**src/rtl/display_frame_integrator.sv**
```systemverilog
// display_frame_integrator
//   Receiver for the evaluated pixel frames of the garbled display circuit.
//   For every pixel it counts how many of NB_FRAMES consecutive frames had
//   that pixel lit. It then compares each count with THRESHOLD and sends the
//   recovered bitmap out one row at a time. This is the time averaging a
//   viewer does on screen, done as a testable decoder.
//
//   Ports:
//     i_clk        clock, rising edge
//     i_rst        asynchronous active-high reset
//     i_pix_valid  input row beat valid
//     o_pix_ready  input row beat accepted when valid & ready
//     i_pix_row    one evaluated row, bit i = column i
//     i_pix_last   marks the last row of a frame
//     o_out_valid  decoded row valid
//     i_out_ready  downstream accepts the decoded row
//     o_out_row    decoded bitmap row
//     o_out_last   marks decoded row HEIGHT-1
//     o_frame_err  sticky flag: i_pix_last seen out of place
//     i_watmk      (DISPLAY_INTEG_WATERMARK_EN only) watermark overlay,
//                  bit r*WIDTH+i = row r, column i
//
//   Optional feature macro: DISPLAY_INTEG_WATERMARK_EN. When it is defined,
//   every decoded bit that is set in i_watmk is forced to 0.
module display_frame_integrator #(
  parameter int WIDTH     = 16,
  parameter int HEIGHT    = 8,
  parameter int NB_FRAMES = 8,
  parameter int CNT_W     = 4,
  parameter int THRESHOLD = 6
) (
  input  logic              i_clk,
  input  logic              i_rst,
  input  logic              i_pix_valid,
  output logic              o_pix_ready,
  input  logic [WIDTH-1:0]  i_pix_row,
  input  logic              i_pix_last,
  output logic              o_out_valid,
  input  logic              i_out_ready,
  output logic [WIDTH-1:0]  o_out_row,
  output logic              o_out_last,
  output logic              o_frame_err
`ifdef DISPLAY_INTEG_WATERMARK_EN
  ,
  input  logic [WIDTH*HEIGHT-1:0] i_watmk
`endif
);

  localparam int RW = (HEIGHT > 1) ? $clog2(HEIGHT) : 1;
  localparam logic [RW-1:0]    LAST_ROW = RW'(HEIGHT - 1);
  localparam logic [RW-1:0]    RW_ONE   = RW'(1);
  localparam logic [CNT_W-1:0] CNT_ONE  = CNT_W'(1);
  localparam logic [CNT_W-1:0] CNT_MAX  = '1;
  localparam logic [CNT_W-1:0] FRAMES_C = CNT_W'(NB_FRAMES);
  localparam logic [CNT_W-1:0] THR_C    = CNT_W'(THRESHOLD);

  localparam logic [1:0] S_CLEAR = 2'd0;
  localparam logic [1:0] S_ACCUM = 2'd1;
  localparam logic [1:0] S_EMIT  = 2'd2;

  logic [1:0]       r_state;
  logic [RW-1:0]    r_row_idx;    // also the row being zeroed during CLEAR
  logic [RW-1:0]    r_out_idx;
  logic [CNT_W-1:0] r_frame_cnt;
  logic             r_out_valid;
  logic [WIDTH-1:0] r_out_row;
  logic             r_out_last;
  logic             r_frame_err;
`ifdef DISPLAY_INTEG_WATERMARK_EN
  logic [HEIGHT-1:0][WIDTH-1:0] r_watmk;
`endif

  logic                        w_accept;
  logic                        w_clear;
  logic                        w_row_end;
  logic [CNT_W-1:0]            w_frame_inc;
  logic [RW-1:0]               w_sel_idx;
  logic [WIDTH-1:0]            w_dec_row;
  logic [WIDTH-1:0][CNT_W-1:0] w_cnt [HEIGHT];

  assign w_accept    = i_pix_valid && (r_state == S_ACCUM);
  assign w_clear     = (r_state == S_CLEAR);
  assign w_row_end   = (r_row_idx == LAST_ROW);
  assign w_frame_inc = r_frame_cnt + CNT_ONE;

  // Per-row counter banks. During CLEAR the row under r_row_idx is zeroed.
  // During ACCUM an accepted beat adds into that same row.
  genvar gi;
  generate
    for (gi = 0; gi < HEIGHT; gi++) begin : g_row
      logic [WIDTH-1:0][CNT_W-1:0] r_cnt;
      logic                        w_row_hit;
      assign w_row_hit = (r_row_idx == RW'(gi));
      always_ff @(posedge i_clk or posedge i_rst) begin
        if (i_rst) begin
          r_cnt <= '0;
        end else if (w_clear && w_row_hit) begin
          r_cnt <= '0;
        end else if (w_accept && w_row_hit) begin
          for (int j = 0; j < WIDTH; j++) begin
            if (i_pix_row[j] && (r_cnt[j] != CNT_MAX))
              r_cnt[j] <= r_cnt[j] + CNT_ONE;
          end
        end
      end
      assign w_cnt[gi] = r_cnt;
    end
  endgenerate

  // Row to decode next. While a row is being presented, this points at the
  // row after it, so each handshake can load the next row directly.
  assign w_sel_idx = r_out_valid ? (r_out_idx + RW_ONE) : r_out_idx;

  always_comb begin
    w_dec_row = '0;
    for (int j = 0; j < WIDTH; j++) begin
`ifdef DISPLAY_INTEG_WATERMARK_EN
      w_dec_row[j] = (w_cnt[w_sel_idx][j] >= THR_C) & ~r_watmk[w_sel_idx][j];
`else
      w_dec_row[j] = (w_cnt[w_sel_idx][j] >= THR_C);
`endif
    end
  end

  always_ff @(posedge i_clk or posedge i_rst) begin
    if (i_rst) begin
      r_state     <= S_CLEAR;
      r_row_idx   <= '0;
      r_out_idx   <= '0;
      r_frame_cnt <= '0;
      r_out_valid <= 1'b0;
      r_out_row   <= '0;
      r_out_last  <= 1'b0;
      r_frame_err <= 1'b0;
`ifdef DISPLAY_INTEG_WATERMARK_EN
      r_watmk     <= '0;
`endif
    end else begin
      case (r_state)
        S_CLEAR: begin
          if (w_row_end) begin
            r_row_idx   <= '0;
            r_frame_cnt <= '0;
            r_state     <= S_ACCUM;
          end else begin
            r_row_idx <= r_row_idx + RW_ONE;
          end
        end
        S_ACCUM: begin
          if (w_accept) begin
            if (w_row_end && i_pix_last) begin
              r_row_idx   <= '0;
              r_frame_cnt <= w_frame_inc;
              if (w_frame_inc == FRAMES_C) begin
                r_out_idx <= '0;
                r_state   <= S_EMIT;
`ifdef DISPLAY_INTEG_WATERMARK_EN
                r_watmk   <= i_watmk;
`endif
              end
            end else if (w_row_end || i_pix_last) begin
              // The frame is malformed. Its rows stay in the counters, but
              // the frame is not counted, and the next beat starts at row 0.
              r_frame_err <= 1'b1;
              r_row_idx   <= '0;
            end else begin
              r_row_idx <= r_row_idx + RW_ONE;
            end
          end
        end
        S_EMIT: begin
          if (!r_out_valid) begin
            r_out_valid <= 1'b1;
            r_out_row   <= w_dec_row;
            r_out_last  <= (r_out_idx == LAST_ROW);
          end else if (i_out_ready) begin
            if (r_out_idx == LAST_ROW) begin
              r_out_valid <= 1'b0;
              r_out_row   <= '0;
              r_out_last  <= 1'b0;
              r_out_idx   <= '0;
              r_row_idx   <= '0;
              r_state     <= S_CLEAR;
            end else begin
              r_out_idx  <= r_out_idx + RW_ONE;
              r_out_row  <= w_dec_row;
              r_out_last <= (w_sel_idx == LAST_ROW);
            end
          end
        end
        default: r_state <= S_CLEAR;
      endcase
    end
  end

  assign o_pix_ready = (r_state == S_ACCUM);
  assign o_out_valid = r_out_valid;
  assign o_out_row   = r_out_row;
  assign o_out_last  = r_out_last;
  assign o_frame_err = r_frame_err;

endmodule

```
**config.mk**
```make
export PLATFORM = asap7
export DESIGN_NAME = display_frame_integrator
export DESIGN_NICKNAME = d
export VERILOG_FILES = /design/src/rtl/display_frame_integrator.sv
export SDC_FILE = /design/constraint.sdc
export NUM_CORES = 2
export LEC_CHECK = 0
export BUFFER_PORTS_ARGS = -buffer_cell BUFx2_ASAP7_75t_R
export CORE_MARGIN = 1.5
export CORE_UTILIZATION = 32
export CORNER = BC
export DETAILED_ROUTE_END_ITERATION = 10
export GPL_TIMING_DRIVEN = 0
export PLACE_DENSITY = 0.54
export SETUP_SLACK_MARGIN = 5.0
export SLEW_MARGIN = 5
export SYNTH_ARGS = -nofsm -noshare
export SYNTH_HDL_FRONTEND = slang
export SYNTH_SLANG_ARGS = --single-unit
```
**constraint.sdc**
```tcl
# times in ps, capacitances in fF
create_clock -name i_clk -period 3330 [get_ports i_clk]
set_clock_uncertainty 10 [all_clocks]
set_input_delay 333 -clock i_clk [delete_from_list [all_inputs] [get_ports i_clk]]
set_output_delay 333 -clock i_clk [all_outputs]
set_load 3 [all_outputs]
```
Word-level counts from Yosys, hierarchy flattened --
Cells that the tools add are included.
Cells by class: $add $sub $neg 131, magnitude comparators 17, eq/ne operators 148, mux-type cells 184, bitwise logic cells 2, reductions and logical operators 422
Operators by type and width (number):
- $mux 64 | 18
- $mux 4 | 131
- $add 4x1->4 const B | 129
- $ne 4x4->1 const B | 128
- $reduce_bool 2->1 | 138
- $reduce_and 2->1 | 129
- $bmux 64 s3 | 1
- $logic_and 1x1->1 | 146
- $ge 4x3->1 const B | 16
- $mux 16 | 3
- $mux 3 | 14
- $eq 3x3->1 const B | 6
- $mux 2 | 7
- $pmux 3 s3 | 1
- $ne 2x1->1 const B | 4
- $ne 2x2->1 const B | 4
- $pmux 4 s2 | 1
- $reduce_and 4->1 | 2
- $reduce_and 7->1 | 1
- $add 3x1->3 const B | 2
- $eq 3x2->1 const B | 2
- $mux 1 | 6
- $pmux 2 s3 | 1
- $pmux 3 s2 | 1
- 13 further kinds | 13
Storage, ports and cells: register bits after elaboration 543, bits of input ports 21, output and inout port bits 20, word-level logic and storage cells 1040

Longest topological paths before layout --
depth after elaboration 10, mapped depth 8

Worst setup path before layout --
No wires, ideal clock.
kind input -> register, from input i_pix_valid, to register g_row[7].r_cnt[62] (netlist name), setup time 14.6 ps, arrival time 476.6 ps, slack 2828.8 ps, stages 7, path buffers 2, path through OAI21x1 -> OR3x1 -> BUFx2 -> BUFx3 -> OR4x1 -> XOR2x2 -> AND2x2
Between the ends: word-level cells in the longest chain between the ends 4
Ends and longest elaborated chain:
- start: declaration | RTL line 34 | input logic i_pix_valid,
- $logic_and 1x1->1 | RTL line 81 | assign w_accept = i_pix_valid && (r_state == S_ACCUM);
- $logic_and 1x1->1 | RTL line 99 | end else if (w_accept && w_row_hit) begin
- $reduce_bool 2->1 (no line)
- $reduce_and 2->1 (no line)
- end signal: indexed assignment | RTL line 102 | r_cnt[j] <= r_cnt[j] + CNT_ONE;
- end: declaration | RTL line 91 | logic [WIDTH-1:0][CNT_W-1:0] r_cnt;
No other way between the ends. A chain may end at the register's enable or synchronous reset.

Final worst setup path --
from register r_state[1], to output o_pix_ready
Between the ends: word-level cells in the longest chain between the ends 1
Ends and longest elaborated chain:
- start: declaration | RTL line 61 | logic [1:0] r_state;
- start signal: assignment | RTL line 127 | r_state <= S_CLEAR;
- start signal: assignment | RTL line 144 | r_state <= S_ACCUM;
- start signal: assignment | RTL line 156 | r_state <= S_EMIT;
- $eq 2x1->1 | RTL line 196 | assign o_pix_ready = (r_state == S_ACCUM);
- end: declaration | RTL line 35 | output logic o_pix_ready,
No other way between the ends.

==> flow_summary.ini <==
[global_route]
grt_pass1_wl_um = 17700
grt_usage = 0.0857
grt-ovfl-total = 0
grt_pass1_vias = 27700
grt_max_degree = 57

[floorplanning]
row_count = 139
initial_core_util = 0.324
pin_count = 41
die_h_um = 40.9
die_width_um = 40.9
core_um2 = 1420
dieArea_um2 = 1670

[worst_setup_path]
slowest_delay_ps = 42
start_kind = flop
required_ps = 2987
slowest_stage = DFFASRHQNx1
crit_fanout = 10
cp.buffers_inverters = 3
arrival_ps = 206
cp-end-kind = output port
path_class = flop to output port
crit_chain = BUFx4f > BUFx3 > AND2x2 > BUFx2
cpLargestDelayFamily = buffers and inverters

[cts]
htree_levels = 1
cts_buffer_depth = 3
cts_resized = 0
cts.reportedPaths.clkPinSlew_ps = 15
clock_sinks = 543
cts_tree = built
post-cts-setup-buffer-count = 0
clock_latency_ps = 86
cts_buffers = 31
clockRootBuffer = BUFx8
hold_buffers = 0

[yosys]
synth_seq_cells = 543
syn_avg_cell_area_um2 = 0.145
synthFlopType = DFFASRHQNx1
ys_types = 36
synth_commonest_cells = DFFASRHQNx1, INVx1, AO21x1
synth_top_area_frac = 0.448
ys_warn_count = 1
yosys.area.top_type = DFFASRHQNx1
synth_area_leaders = DFFASRHQNx1, AOI21x1, AO21x1, AND2x2, NAND2x1
async_flop_share = 1.00
netlist_area_um2 = 460
synth_seq_area_share = 0.448
synth_most_common_cell = DFFASRHQNx1
netlist_instances = 3173

[power]
ir_drop_mv = 0.929
power.leakage_nw = 257
total_power_mw = 1.39
power.density_nw_per_um2 = 2720

[placed_design]
dp_hpwl_um = 8720
dp_cells = 4104
placement.io_buffers = 29
gp_congestion = 0.588

[sta]
tightestPinTransition_ps = 121
clock.fmax_mhz = 1820
max_slew_margin = 0.623
rsz0062_at_grt = false
fin_crit_sh = 0.165
tns_ps = 0
finalHoldViolCount = 0
slew_violations = 0
setup_viol_count_final = 0
fin_crit_ps = 549

[finish]
syn_to_final_growth_pct = 11.6
diodes = 0
final_cells = 4162
drive_gt1_frac = 0.238
final_nets = 3810

[detailed_routing]
wl_m4_um = 1040
vias = 33000
m2_length_um = 4970
m3_length_um = 6130
wl_um = 12300
drt_first_pass_iters = 4
via_per_inst = 7.92
routedWlPerCell_um = 2.97
drt_iter0_drc = 842
drc = 0
ant_nets = 0

[run]
drv_cap = 0

[status]
status = finished clean

[worst_hold_path]
holdCritPathClass = flop to flop
==> final cells by class <==
class                   count  area [um2]
clock inverters            16        1.62
fillers                  6861         908
multi-input cells        2201         229
clock buffers              42        11.7
well taps                 348        10.1
repair buffers             41        5.96
tie cells                 543        23.8
inverters                 273        12.0
plain buffers             155        12.6
flip-flops and latches    543         206
==> layout by cell type, fill, tap and decap left out, types with 2 or more instances in the layout <==
cell type,count
NOR2x1,50
AO221x1,7
BUFx12,7
OR3x2,4
AND2x2,213
AND3x1,137
INVx1,271
INVx4,7
AOI21x1,246
NAND2x1,213
AND4x1,61
BUFx3,33
DFFASRHQNx1,543
OR2x2,92
BUFx4f,3
BUFx6f,10
AO21x1,260
AO32x1,2
OAI22x1,33
XNOR2x2,113
OR4x1,117
INVx3,7
OR5x1,30
OA211x2,43
TIEHIx1,543
OAI21x1,133
NOR2x2,2
OR3x1,200
BUFx2,139
NAND2x2,11
XNOR2x1,2
BUFx16f,40
OA21x2,132
AND5x1,3
NOR3x1,54
BUFx8,6
OA222x2,14
XOR2x2,27
==> flip-flops by register name, indices dropped and copies added, names as in the netlist <==
signal       count
r_frame_cnt      4
r_out_idx        3
o_out_row       16
r_row_idx        3
o_out_last       1
o_out_valid      1
r_state          2
o_frame_err      1
g_row.r_cnt    512
==> layer usage <==
layer	track usage	vias up	share of wire
M1	-	11700	-
M2	0.213	19500	0.40
M3	0.175	1654	0.50
M4	0.0199	122	0.085
M5	0.00862	8	0.015
M6	0	0	0.0011
M7	0	-	0
==> stage by stage <==
stage,utilization,cell area (um2),hold WS (ps),setup WS [ps]
3_3_place_gp,0.349,496,28.7,1487
5_1_grt,0.361,513,30.5,2771
3_5_place_dp,0.352,500,29.1,2782
6_report,0.361,513,29.6,2781
4_1_cts,0.361,513,29.2,2774
2_1_floorplan,-,483,26.9,1941
==> where the power goes <==
part / switching, mW / leakage, nW / internal (mW)
Sequential: 0.151 / 61.7 / 0.393
Clock: 0.0953 / 12.7 / 0.104
Combinational: 0.334 / 182 / 0.316
Total: 0.581 / 257 / 0.813
==> final timing paths <==
kind                       slack [ps]                  startpoint  depth (start not counted)                        endpoint
setup / recovery                 2781      r_state[1]$_DFFE_PP0P_                          4                     o_pix_ready
hold / removal                     30  r_frame_cnt[3]$_DFFE_PP0P_                          1      r_frame_cnt[3]$_DFFE_PP0P_
setup reg to reg                 3055    r_out_idx[0]$_DFFE_PP0P_                          7        o_out_row[7]$_DFFE_PP0P_
hold reg to reg                    30  r_frame_cnt[3]$_DFFE_PP0P_                          1      r_frame_cnt[3]$_DFFE_PP0P_
max in group asynchronous        2858                       i_rst                          6  g_row[0].r_cnt[46]$_DFFE_PP0P_
min in group asynchronous         250                       i_rst                          2  g_row[7].r_cnt[17]$_DFFE_PP0P_
==> cell families after synthesis <==
group           synth area share
other cells            0.0000951
compound gates             0.205
flops                      0.448
simple gates               0.244
buf+inv                   0.0535
xor+xnor                  0.0496
(Power assumes the default switching activity.)
